## src/rtl/instr_rx_pkg.sv

```systemverilog
// Shared encodings and default sizes for the instruction-load receiver.
// The optional ack timeout is enabled with the INSTR_RX_TIMEOUT_EN macro.
package instr_rx_pkg;

  localparam int IWIDTH_DEF  = 32;
  localparam int DEPTH_DEF   = 6;
  localparam int AWIDTH_DEF  = 3;
  localparam int TIMEOUT_DEF = 16;
  localparam int STATE_W     = 2;

  typedef enum logic [STATE_W-1:0] {
    ST_IDLE = 2'd0,
    ST_REQ  = 2'd1,
    ST_DONE = 2'd2,
    ST_ERR  = 2'd3
  } rx_state_e;

endpackage

```

## src/rtl/instr_rx_buf.sv

```systemverilog
// Local instruction buffer: one write port and a registered read port.
// Reads outside the words stored in the current load return zero.
module instr_rx_buf
  import instr_rx_pkg::*;
#(
  parameter int IWIDTH = IWIDTH_DEF,
  parameter int DEPTH  = DEPTH_DEF,
  parameter int AWIDTH = AWIDTH_DEF
) (
  input  logic              t_clk,
  input  logic              t_rst,
  input  logic              wr_en_i,
  input  logic [AWIDTH-1:0] wr_addr_i,
  input  logic [IWIDTH-1:0] wr_data_i,
  input  logic [AWIDTH-1:0] rd_addr_i,
  input  logic [AWIDTH:0]   count_i,
  output logic [IWIDTH-1:0] rd_data_o
);

  logic [IWIDTH-1:0] mem_q [DEPTH];
  logic [IWIDTH-1:0] rdata_q;
  logic [IWIDTH-1:0] rdata_d;
  logic              rdValid;

  // Storage is deliberately not reset; only words below count are ever exposed.
  always_ff @(posedge t_clk) begin
    if (wr_en_i) begin
      mem_q[wr_addr_i] <= wr_data_i;
    end
  end

  assign rdValid = ({1'b0, rd_addr_i} < count_i);
  assign rdata_d = rdValid ? mem_q[rd_addr_i] : '0;

  always_ff @(posedge t_clk or negedge t_rst) begin
    if (!t_rst) begin
      rdata_q <= '0;
    end else begin
      rdata_q <= rdata_d;
    end
  end

  assign rd_data_o = rdata_q;

endmodule

```

## src/rtl/instr_receive.sv

```systemverilog
// Requesting end of the instruction-load link: fills the buffer until the last word.
// Define INSTR_RX_TIMEOUT_EN to abort a load after TIMEOUT cycles without an ack.
module instr_receive
  import instr_rx_pkg::*;
#(
  parameter int IWIDTH  = IWIDTH_DEF,
  parameter int DEPTH   = DEPTH_DEF,
  parameter int AWIDTH  = AWIDTH_DEF,
  parameter int TIMEOUT = TIMEOUT_DEF
) (
  input  logic              t_clk,
  input  logic              t_rst,
  input  logic              r_i_start,
  output logic              r_o_syn,
  input  logic [IWIDTH-1:0] r_i_instr,
  input  logic              r_i_ack,
  input  logic              r_i_last,
  input  logic [AWIDTH-1:0] r_i_raddr,
  output logic [IWIDTH-1:0] r_o_rdata,
  output logic [AWIDTH:0]   r_o_count,
  output logic              r_o_done,
  output logic              r_o_err
);

  localparam logic [AWIDTH:0] DEPTH_C = (AWIDTH+1)'(DEPTH);

  rx_state_e       state_q;
  logic            syn_q;
  logic            done_q;
  logic            err_q;
  logic [AWIDTH:0] count_q;
  logic [AWIDTH:0] count_d;
  logic            inReq;
  logic            room;
  logic            wrEn;
  logic            canStart;
  logic            timeout;

  assign inReq    = (state_q == ST_REQ);
  assign room     = (count_q < DEPTH_C);
  assign wrEn     = inReq & r_i_ack & room;
  assign canStart = r_i_start & ~inReq;
  assign count_d  = count_q + (AWIDTH+1)'(1);

`ifdef INSTR_RX_TIMEOUT_EN
  localparam int TW = $clog2(TIMEOUT + 1);

  logic [TW-1:0] tmo_q;
  logic [TW-1:0] tmo_d;

  assign tmo_d   = tmo_q + TW'(1);
  assign timeout = inReq & ~r_i_ack & (tmo_d == TW'(TIMEOUT));

  // Counts consecutive ack-less REQ cycles; any ack restarts the window.
  always_ff @(posedge t_clk or negedge t_rst) begin
    if (!t_rst) begin
      tmo_q <= '0;
    end else if (canStart || (inReq && r_i_ack)) begin
      tmo_q <= '0;
    end else if (inReq) begin
      tmo_q <= tmo_d;
    end
  end
`else
  assign timeout = 1'b0;
`endif

  // A last word still goes into the buffer on the same edge that raises done.
  always_ff @(posedge t_clk or negedge t_rst) begin
    if (!t_rst) begin
      state_q <= ST_IDLE;
      syn_q   <= 1'b0;
      done_q  <= 1'b0;
      err_q   <= 1'b0;
      count_q <= '0;
    end else begin
      case (state_q)
        ST_REQ: begin
          if (r_i_ack && r_i_last) begin
            if (room) begin
              count_q <= count_d;
            end
            syn_q   <= 1'b0;
            done_q  <= 1'b1;
            state_q <= ST_DONE;
          end else if (r_i_ack && !room) begin
            syn_q   <= 1'b0;
            err_q   <= 1'b1;
            state_q <= ST_ERR;
          end else if (r_i_ack) begin
            count_q <= count_d;
          end else if (timeout) begin
            syn_q   <= 1'b0;
            err_q   <= 1'b1;
            state_q <= ST_ERR;
          end
        end
        default: begin
          if (r_i_start) begin
            state_q <= ST_REQ;
            syn_q   <= 1'b1;
            done_q  <= 1'b0;
            err_q   <= 1'b0;
            count_q <= '0;
          end
        end
      endcase
    end
  end

  instr_rx_buf #(
    .IWIDTH (IWIDTH),
    .DEPTH  (DEPTH),
    .AWIDTH (AWIDTH)
  ) u_buf (
    .t_clk     (t_clk),
    .t_rst     (t_rst),
    .wr_en_i   (wrEn),
    .wr_addr_i (count_q[AWIDTH-1:0]),
    .wr_data_i (r_i_instr),
    .rd_addr_i (r_i_raddr),
    .count_i   (count_q),
    .rd_data_o (r_o_rdata)
  );

  assign r_o_syn   = syn_q;
  assign r_o_count = count_q;
  assign r_o_done  = done_q;
  assign r_o_err   = err_q;

endmodule

```

## config.mk

```make
export PLATFORM = ihp-sg13g2
export DESIGN_NAME = instr_receive
export DESIGN_NICKNAME = d
export VERILOG_FILES = /design/src/rtl/instr_rx_pkg.sv /design/src/rtl/instr_rx_buf.sv /design/src/rtl/instr_receive.sv
export SDC_FILE = /design/constraint.sdc
export NUM_CORES = 1
export LEC_CHECK = 0
export ABC_CLOCK_PERIOD_IN_PS = 1700
export BUFFER_PORTS_ARGS = -buffer_cell sg13g2_buf_2
export CORE_MARGIN = 22
export CORE_UTILIZATION = 30
export DETAILED_ROUTE_END_ITERATION = 12
export PLACE_DENSITY_LB_ADDON = 0.3
export SYNTH_ARGS = -nofsm -noshare
export SYNTH_HDL_FRONTEND = slang
export SYNTH_SLANG_ARGS = --single-unit
export TNS_END_PERCENT = 10
```

## constraint.sdc

```tcl
create_clock -name t_clk -period 1.7 [get_ports t_clk]
set_clock_uncertainty 0.05 [all_clocks]
set_input_delay 0.085 -clock t_clk [delete_from_list [all_inputs] [get_ports t_clk]]
set_output_delay 0.085 -clock t_clk [all_outputs]
set_load 0.02 [all_outputs]
```

==> flow_summary.json, run 1 <==
{
  "r2r-end": "u_buf.rd_data_o[16]",
  "startpoint_type": "flop",
  "drive_gt1_share_pct": 13.8,
  "crit_path_cell_trace": "inv_1 -> o21ai_1 -> a221oi_1 -> buf_2 -> nor4_1 -> buf_1",
  "cts_buffers": 39,
  "slew_headroom_pct": 84.7,
  "hpwl_um": 24700,
  "coreArea_um2": 62900,
  "tightest_slew_ns": 0.382,
  "viasPerCell": 5.50,
  "endpoint_kind": "flop",
  "drv_fanout": 0,
  "dieArea_um2": 87800,
  "grt_first_pass_wirelength_um": 51100,
  "tns_ns": 0,
  "wl_um": 33200,
  "seq_area_um2": 11400,
  "hold_path.class": "input pin to flop",
  "multi_input_area_um2": 6780,
  "ys_warn_count": 1,
  "cp_slowest_stage_delay_ns": 0.30,
  "reg2regPathDepth": 6,
  "wl_per_cell_um": 29.3,
  "finalCritPeriodShare_pct": 85.9,
  "max_freq_ghz": 0.685,
  "grt_overflow": 0,
  "final_net_count": 1172,
  "power_density_nw_per_um2": 843,
  "ys_ff_latch": 233,
  "grt_max_degree": 9,
  "tapCellCount": 0,
  "grt_pass1_vias": 7105,
  "path_clk_slew_ns": 0.03,
  "avgSynthCellArea_um2": 24.3,
  "hold_viol": 0,
  "htreeDepth": 3,
  "drcViolationCount": 0,
  "cts-root-buf": "buf_8",
  "antenna_found_initial": 0,
  "ys_types": 24,
  "port_buffers": 78,
  "ir_worst_vdd_mv": 12.5,
  "max_cap_viol_count": 0,
  "cts_tree": "done",
  "regToRegSetupSlack_ns": 0.24,
  "wl_metal3_um": 15700,
  "min_to": "u_buf.rd_data_o[5]",
  "ys_seq_area_share_pct": 59.8,
  "whs_path_depth": 5,
  "io_pins": 79,
  "final_core_util_pct": 37.3,
  "min_period_ns": 1.46,
  "cp.arrival_ns": 1.57,
  "netlist_area_um2": 19100,
  "crit_required_ns": 1.82,
  "fill_cells": 3836,
  "status": "finished, final reports clean",
  "final_common_cell": "mux2_1",
  "drtIter0Drc": 148,
  "final_cell_mix": "mux2_1 (289), dfrbpq_1 (233), tiehi (192), buf_2 (99), nor2_1 (66)",
  "hp-start": "r_i_raddr[0]",
  "die_h_um": 296,
  "clock_path_buffers": 3,
  "worst_path_max_delay_cell": "nor4_1",
  "antenna_left": 0,
  "vias": 6234,
  "placementRows": 66,
  "path_max_fanout": 8,
  "wl_metal2_um": 17400,
  "numClockSinks": 233,
  "clk_latency_ns": 0.29,
  "slew_violations": 0,
  "synthCells": 785,
  "die_w_um": 296,
  "rsz0062_at_grt": "false",
  "gp_congestion": 0.504,
  "diodes": 0,
  "firstDrtPassIters": 4,
  "p_leak_uw": 2.62,
  "track_usage_pct": 5.01,
  "wl_metal4_um": 85,
  "setup_violations": 0,
  "syn_to_final_growth_pct": 22.7,
  "crit_type": "flop to flop",
  "rr_startpoint": "r_o_count[1]",
  "start_util_pct": 30.4
}
==> worst max path at each step <==
| stage | end | from | slack [ns] | cells after the start |
|---|---|---|---|---|
| final | u_buf.rd_data_o[16] | r_o_count[1] | 0.24 | 6 |
| after global routing | u_buf.rd_data_o[16] | r_o_count[1] | 0.15 | 6 |
| after CTS | u_buf.mem_q[0][15] | state_q[1] | 0.24 | 6 |
| after detailed placement | u_buf.mem_q[0][15] | state_q[1] | 0.24 | 6 |
| after global placement | u_buf.rd_data_o[18] | r_i_raddr[0] | 0.22 | 7 |
| after floorplan | u_buf.mem_q[1][10] | r_o_count[3] | 0.38 | 6 |
==> per-stage QoR <==
step	std cells	power [µW]	hold WS (ns)	area (µm²)	setup WS (ns)
floorplan	976	14000	0.132	20500	0.379
global placement	1054	14900	0.241	21100	0.224
detailed placement	1054	14900	0.244	21100	0.244
CTS	1134	19900	0.199	23400	0.243
global route	1134	20600	0.229	23400	0.147
finish	1134	19700	0.218	23400	0.240
==> layout make-up <==
| type | instances | share of cell area, % |
|---|---|---|
| sequential | 233 | 48.7 |
| multi-input combinational | 458 | 29.0 |
| timing repair buffer | 200 | 8.89 |
| clock buffer | 42 | 7.29 |
| tie | 192 | 5.95 |
| clock inverter | 1 | 0.0232 |
| inverter | 8 | 0.186 |
==> routing by layer <==
layer,vias up,part of all wire [%],track usage (%)
Metal5,-,0,0
Metal1,3422,-,-
Metal2,2794,52,11.7
Metal4,0,0.26,0
Metal3,18,47,8.62
==> kinds of logic after synthesis <==
group / count (synthesis) / share of synthesized area (%)
muxes: 289 / 27.5
and+or+nand+nor: 153 / 7.21
buffers and inverters: 93 / 4.68
DFF: 233 / 59.8
other: 1 / 0.0380
AOI/OAI and AO/OA: 16 / 0.855
==> synth_stat cells <==
cell / number / area share (%)
o21ai_1: 8 / 0.38
dfrbpq_1: 233 / 60
nand3_1: 2 / 0.095
nand2_1: 2 / 0.076
or2_1: 2 / 0.095
a21o_1: 1 / 0.066
inv_1: 8 / 0.23
nor2b_1: 34 / 1.6
and2_1: 1 / 0.047
nor3_1: 1 / 0.047
buf_8: 12 / 1.5
nand4_1: 1 / 0.057
buf_1: 58 / 2.2
a22oi_1: 2 / 0.11
tiehi: 1 / 0.038
nor4_1: 33 / 1.9
a221oi_1: 2 / 0.15
buf_2: 13 / 0.62
nor4_2: 4 / 0.46
nand2b_1: 7 / 0.33
a21oi_1: 3 / 0.14
buf_4: 2 / 0.15
mux2_1: 289 / 27
nor2_1: 66 / 2.5
==> critical path, delay by kind of cell, from the launching register on <==
kind                   cells  cell delay (ns)
buffers and inverters      3             0.48
and+or+nand+nor            1             0.30
DFF                        1             0.27
AOI/OAI and AO/OA          2             0.24
==> where the power goes <==
part           switching, µW  internal (µW)
Clock                   1640           3200
Sequential               769          10700
Combinational           1220           2190
==> timing repair <==
item	in CTS	in global routing
hold endpoints to repair	203	0
gates resized for setup	0	0
setup endpoints to repair	0	0
hold buffers	37	0
setup buffers	0	0
==> registers in the layout, indices dropped and copies added (netlist names) <==
| name | count |
|---|---|
| u_buf.rd_data_o | 32 |
| r_o_err | 1 |
| r_o_syn | 1 |
| r_o_done | 1 |
| r_o_count | 4 |
| u_buf.mem_q | 192 |
| state_q | 2 |
Note: power is estimated with default switching activity, not from simulation.
==> run 2, diff against run 1 <==
--- a/config.mk
+++ b/config.mk
@@ -5,9 +5,9 @@
 export SDC_FILE = /design/constraint.sdc
 export NUM_CORES = 1
 export LEC_CHECK = 0
+export ABC_AREA = 1
 export ABC_CLOCK_PERIOD_IN_PS = 1700
 export BUFFER_PORTS_ARGS = -buffer_cell sg13g2_buf_2
-export CORE_MARGIN = 22
 export CORE_UTILIZATION = 30
 export DETAILED_ROUTE_END_ITERATION = 12
 export PLACE_DENSITY_LB_ADDON = 0.3
==> flow_summary.json, run 2 <==
{
  "final_common_cell": "nand2_1",
  "synth.most_common_cell": "nand2_1",
  "yosys.area_share.simple_pct": 38.1,
  "gp_congestion": 0.455,
  "synth-compound-area-share_pct": 1.70,
  "regMostFlops": "u_buf.mem_q",
  "synth_xor_area_share_pct": 0,
  "track_usage_pct": 6.48,
  "crit_start": "r_o_count[1]",
  "viasPerCell": 5.52,
  "setup_violations": 0,
  "crit_type": "flop to flop",
  "placementRows": 72,
  "ys_warn_count": 1,
  "crit_path_cell_trace": "nand2_1 -> nand2_2 -> nor2_2 -> buf_8 -> buf_1 -> buf_1 -> buf_1 -> nand4_1 -> nand2_1",
  "start_util_pct": 30.6,
  "cpMostUsedCell": "buf_1",
  "numClockSinks": 233,
  "crit_required_ns": 1.83,
  "avgSynthCellArea_um2": 15.3,
  "ir_worst_vdd_mv": 29.8,
  "wl_metal3_um": 22400,
  "tightest_slew_ns": 0.327,
  "ys_ff_latch": 233,
  "die_h_um": 312,
  "cts_buffers": 39,
  "ys_types": 24,
  "cts_tree": "done",
  "path_max_fanout": 8,
  "tns_ns": 0,
  "synth_ff_type": "dfrbpq_1",
  "rsz0062_at_grt": "false",
  "firstDrtPassIters": 4,
  "final_cell_mix": "nand2_1 (425), dfrbpq_1 (233), nand4_1 (192), tiehi (192), buf_1 (185)",
  "slew_headroom_pct": 86.9,
  "post-cts-setup-buffers": 0,
  "synthCells": 1505,
  "rr_startpoint": "r_o_count[1]",
  "finalCritPeriodShare_pct": 84.6,
  "yosys-top-cells-area": "dfrbpq_1 (50%), nand2_1 (13%), nand4_1 (9.1%)",
  "antenna_left": 0,
  "grt_overflow": 0,
  "endpoint_kind": "flop",
  "tapCellCount": 0,
  "drv_fanout": 0,
  "synth_top_area_cell": "dfrbpq_1",
  "min_period_ns": 1.44,
  "syn_to_final_growth_pct": 17.3,
  "die_w_um": 312,
  "max_freq_ghz": 0.696,
  "max_cap_viol_count": 0,
  "dieArea_um2": 97400,
  "final_net_count": 1939,
  "power_density_nw_per_um2": 743,
  "synthTopCellsByCount": "nand2_1 (425), dfrbpq_1 (233), nand4_1 (192), nand2_2 (131), nand2b_1 (97)",
  "largest_reg_flops": 192,
  "wl_um": 48300,
  "htreeDepth": 3,
  "wl_metal4_um": 965,
  "hold_path.class": "input pin to flop",
  "grt_first_pass_wirelength_um": 74600,
  "grt_pass1_vias": 10800,
  "drtIter0Drc": 478,
  "clock_path_buffers": 3,
  "netlist_area_um2": 23000,
  "slew_violations": 0,
  "path_clk_slew_ns": 0.03,
  "synth_top_area_share_pct": 49.6,
  "antenna_found_initial": 0,
  "status": "finished, final reports clean",
  "wl_per_cell_um": 25.4,
  "vias": 10500,
  "hold_ws_ns": 0.150,
  "muxShareOfSynthArea_pct": 0.0788,
  "port_buffers": 78,
  "synth_comb_area_leader": "simple AND/OR/NAND/NOR gates",
  "crit_buf_inv": 4,
  "drive_gt1_share_pct": 14.9,
  "p_leak_uw": 3.13,
  "grt_max_degree": 9,
  "coreArea_um2": 75200,
  "hp-start": "r_i_ack",
  "wl_metal2_um": 24900,
  "diodes": 0,
  "dr.max_layer_used": "Metal4",
  "hold_viol": 0,
  "hpwl_um": 37400,
  "startpoint_type": "flop",
  "drcViolationCount": 0,
  "cp.arrival_ns": 1.57,
  "ys_seq_area_share_pct": 49.6,
  "cp_slowest_stage_delay_ns": 0.25,
  "worst_path_max_delay_cell": "dfrbpq_1",
  "cts-root-buf": "buf_8",
  "critPathTopFamily": "buffers and inverters",
  "io_pins": 79,
  "clk_latency_ns": 0.30
}
run 2: report_power, final:
group	switching [µW]	total [µW]	internal (µW)
sequential	687	10800	10100
combinational	2640	4370	1730
clock	1690	4900	3200
total	5020	20100	15000
run 2: worst paths after layout:
check | to | slack (ns) | cells after the start
min in group asynchronous | u_buf.rd_data_o[20] | 0.36 | 2
hold reg to reg | u_buf.mem_q[4][18] | 0.23 | 2
setup / recovery | u_buf.mem_q[0][16] | 0.26 | 9
setup reg to reg | u_buf.mem_q[0][16] | 0.26 | 9
max in group asynchronous | r_o_count[2] | 0.79 | 4
hold / removal | r_o_done | 0.15 | 5
run 2: logic make-up after synthesis:
family	count (synthesis)
AOI/OAI and AO/OA	42
buffers and inverters	234
DFF	233
muxes	1
other	1
and+or+nand+nor	994
run 2: metrics by stage:
| stage | cells | total power (µW) | worst slack [ns] | cell area, µm² | utilization, % |
|---|---|---|---|---|---|
| global route | 1901 | 21000 | 0.139 | 27000 | 35.9 |
| detailed placement | 1822 | 15200 | 0.253 | 24700 | 32.8 |
| global placement | 1822 | 15100 | 0.282 | 24700 | 32.8 |
| floorplan | 1696 | 14200 | 0.608 | 24400 | - |
| CTS | 1901 | 20100 | 0.245 | 27000 | 35.9 |
| finish | 1901 | 20100 | 0.262 | 27000 | 35.9 |
run 2: final cells by class:
cell class	instances	area [µm²]
tie	192	1390
sequential	233	11400
multi-input combinational	1037	9190
fill	4958	48200
clock buffer	42	1710
timing repair buffer	323	2890
clock inverter	1	5.44
inverter	73	403
run 2: tightest hold or removal path, stage by stage:
cell and delay (ns):
buf_2 0.06, nand3_1 0.07, buf_1 0.09, nor2b_1 0.06, a21o_1 0.09
run 2: metal layers:
layer,track usage [%],vias up
Metal3,10.8,144
Metal1,-,5647
Metal5,0,-
Metal2,15.6,4698
Metal4,0,0
run 2: timing repair:
item,4_1_cts,5_1_grt
setup endpoints to repair,0,0
hold endpoints to repair,197,0
hold buffers,36,0
gates resized for setup,0,0
==> run 3, diff against run 2 <==
--- a/config.mk
+++ b/config.mk
@@ -6,7 +6,7 @@
 export NUM_CORES = 1
 export LEC_CHECK = 0
 export ABC_AREA = 1
-export ABC_CLOCK_PERIOD_IN_PS = 1700
+export ABC_CLOCK_PERIOD_IN_PS = 1200
 export BUFFER_PORTS_ARGS = -buffer_cell sg13g2_buf_2
 export CORE_UTILIZATION = 30
 export DETAILED_ROUTE_END_ITERATION = 12
==> constraint.sdc (replaced) <==
create_clock -name t_clk -period 1.2 [get_ports t_clk]
set_clock_uncertainty 0.05 [all_clocks]
set_input_delay 0.06 -clock t_clk [delete_from_list [all_inputs] [get_ports t_clk]]
set_output_delay 0.06 -clock t_clk [all_outputs]
set_load 0.02 [all_outputs]
==> flow_summary.json, run 3 (synthesis results as in run 2) <==
{
  "antenna_found_initial": 0,
  "endpoint_kind": "flop",
  "drtIter0Drc": 485,
  "dp_cells": 1852,
  "dpl_cell_area_um2": 25700,
  "instances_no_fill": 1950,
  "antenna_left": 0,
  "violations": "negative setup slack",
  "die_w_um": 312,
  "setup_slack_ns": -0.0990,
  "max_freq_ghz": 0.770,
  "numClockSinks": 233,
  "regMostFlops": "u_buf.mem_q",
  "ir_worst_vdd_mv": 39.3,
  "diodes": 0,
  "drcViolationCount": 0,
  "wl_per_cell_um": 25.9,
  "firstDrtPassIters": 5,
  "htreeDepth": 3,
  "crit_buf_inv": 5,
  "grt_pass1_vias": 11200,
  "io_pins": 79,
  "slew_headroom_pct": 90.5,
  "clk_latency_ns": 0.30,
  "seq_power_share_pct": 51.4,
  "dieArea_um2": 97400,
  "grt_first_pass_wirelength_um": 77300,
  "critPathTopFamily": "buffers and inverters",
  "placementRows": 72,
  "p_sw_uw": 7460,
  "rsz0062_at_grt": "true",
  "tightest_slew_ns": 0.238,
  "drive_gt1_share_pct": 26.3,
  "p_leak_uw": 3.05,
  "slew_violations": 0,
  "crit_path_cell_trace": "inv_2 -> nand3_1 -> nor2_2 -> buf_2 -> buf_8 -> nand3_1 -> buf_4 -> buf_8 -> nand2_2 -> nand2_1",
  "cp.arrival_ns": 1.43,
  "die_h_um": 312,
  "cts_tree": "done",
  "hold_path.class": "input pin to flop",
  "path_max_fanout": 8,
  "final_net_count": 1988,
  "clock_path_buffers": 3,
  "cts-root-buf": "buf_8",
  "tapCellCount": 0,
  "power_density_nw_per_um2": 1020,
  "finalCritPeriodShare_pct": 108,
  "drv_fanout": 0,
  "largest_reg_flops": 192,
  "port_buffers": 78,
  "viasPerCell": 5.50,
  "hpwl_um": 38300,
  "setup_violations": 173,
  "status": "complete, but fails checks",
  "design_area_um2": 29200,
  "track_usage_pct": 6.74,
  "vias": 10700,
  "crit_type": "flop to flop",
  "grt_max_degree": 9,
  "switching_share_pct": 25.0,
  "combPwrFrac_pct": 25.3,
  "final_common_cell": "nand2_1",
  "syn_to_final_growth_pct": 26.8,
  "final_cell_mix": "nand2_1 (340), dfrbpq_1 (232), nand2_2 (216), nand4_1 (192), tiehi (192)",
  "cp_slowest_stage_delay_ns": 0.18,
  "min_period_ns": 1.30,
  "cts_buffers": 39,
  "fill_cells": 4811,
  "gp_congestion": 0.455,
  "hold_viol": 0,
  "start_util_pct": 30.6,
  "crit_required_ns": 1.33,
  "wl_um": 50600,
  "grt_overflow": 0,
  "total_power_uw": 29900,
  "p_int_uw": 22400,
  "worst_path_max_delay_cell": "dfrbpq_2",
  "coreArea_um2": 75200,
  "max_cap_viol_count": 0,
  "startpoint_type": "flop",
  "p_clk_share_pct": 23.3,
  "path_clk_slew_ns": 0.02
}
## run 3: layout make-up
type / instances / area, µm² / share of cell area (%)
tie cells: 192 / 1390 / 4.77
multi-input cells: 1037 / 9530 / 32.7
inverters: 73 / 406 / 1.39
clock buffers: 42 / 1710 / 5.85
repair buffers: 372 / 4730 / 16.2
flip-flops and latches: 233 / 11400 / 39.1
clock inverters: 1 / 5.44 / 0.0186
## run 3: worst paths after layout
kind / start / to / slack (ns) / cells past startpoint
worst max-delay path: state_q[1] / u_buf.mem_q[0][3] / -0.1 / 10
min in group asynchronous: t_rst / u_buf.rd_data_o[26] / 0.33 / 2
max in group asynchronous: t_rst / u_buf.rd_data_o[20] / 0.45 / 4
worst max register to register: state_q[1] / u_buf.mem_q[0][3] / -0.1 / 10
worst min-delay path: r_i_raddr[2] / u_buf.rd_data_o[20] / 0.09 / 4
worst min register to register: u_buf.mem_q[2][7] / u_buf.mem_q[2][7] / 0.23 / 2
## run 3: worst reg2reg max path, stage delays in order, from the launching register on
cell	delay (ns)
dfrbpq_2	0.18
inv_2	0.03
nand3_1	0.11
nor2_2	0.11
buf_2	0.11
buf_8	0.08
nand3_1	0.17
buf_4	0.16
buf_8	0.10
nand2_2	0.03
nand2_1	0.04
## run 3: power groups by stage
stage	registers, µW	logic, µW	clock network [µW]
6_report	15300	7570	6950
5_1_grt	15500	8380	7350
4_1_cts	15300	7110	7030
3_5_place_dp	15400	6770	0
3_3_place_gp	15300	6630	0
2_1_floorplan	15200	4910	0
## run 3: what timing repair did
action	4_1_cts	5_1_grt
resized for setup	68	109
gates cloned	0	0
hold endpoints to repair	197	0
hold buffers	35	0
pin swaps	2	3
setup buffers	13	11
setup endpoints to repair	171	216
## run 3: through the flow
| stage | setup TNS, ns | setup slack, ns | util (%) | hold WS [ns] |
|---|---|---|---|---|
| 3_5_place_dp | -5.06 | -0.170 | 34.2 | 0.162 |
| 5_1_grt | -21.40 | -0.163 | 38.8 | 0.0639 |
| 6_report | -6.43 | -0.0990 | 38.8 | 0.0858 |
| 4_1_cts | -10.49 | -0.0866 | 37.9 | 0.0151 |
| 2_1_floorplan | 0 | 0.108 | - | 0.0918 |
| 3_3_place_gp | -1.48 | -0.0484 | 34.1 | 0.167 |
## run 3: layer usage
| metal | GRT usage [%] | wire length, µm |
|---|---|---|
| Metal5 | 0 | 0 |
| Metal4 | 0.0784 | 946 |
| Metal3 | 11.1 | 22900 |
| Metal2 | 16.3 | 26800 |
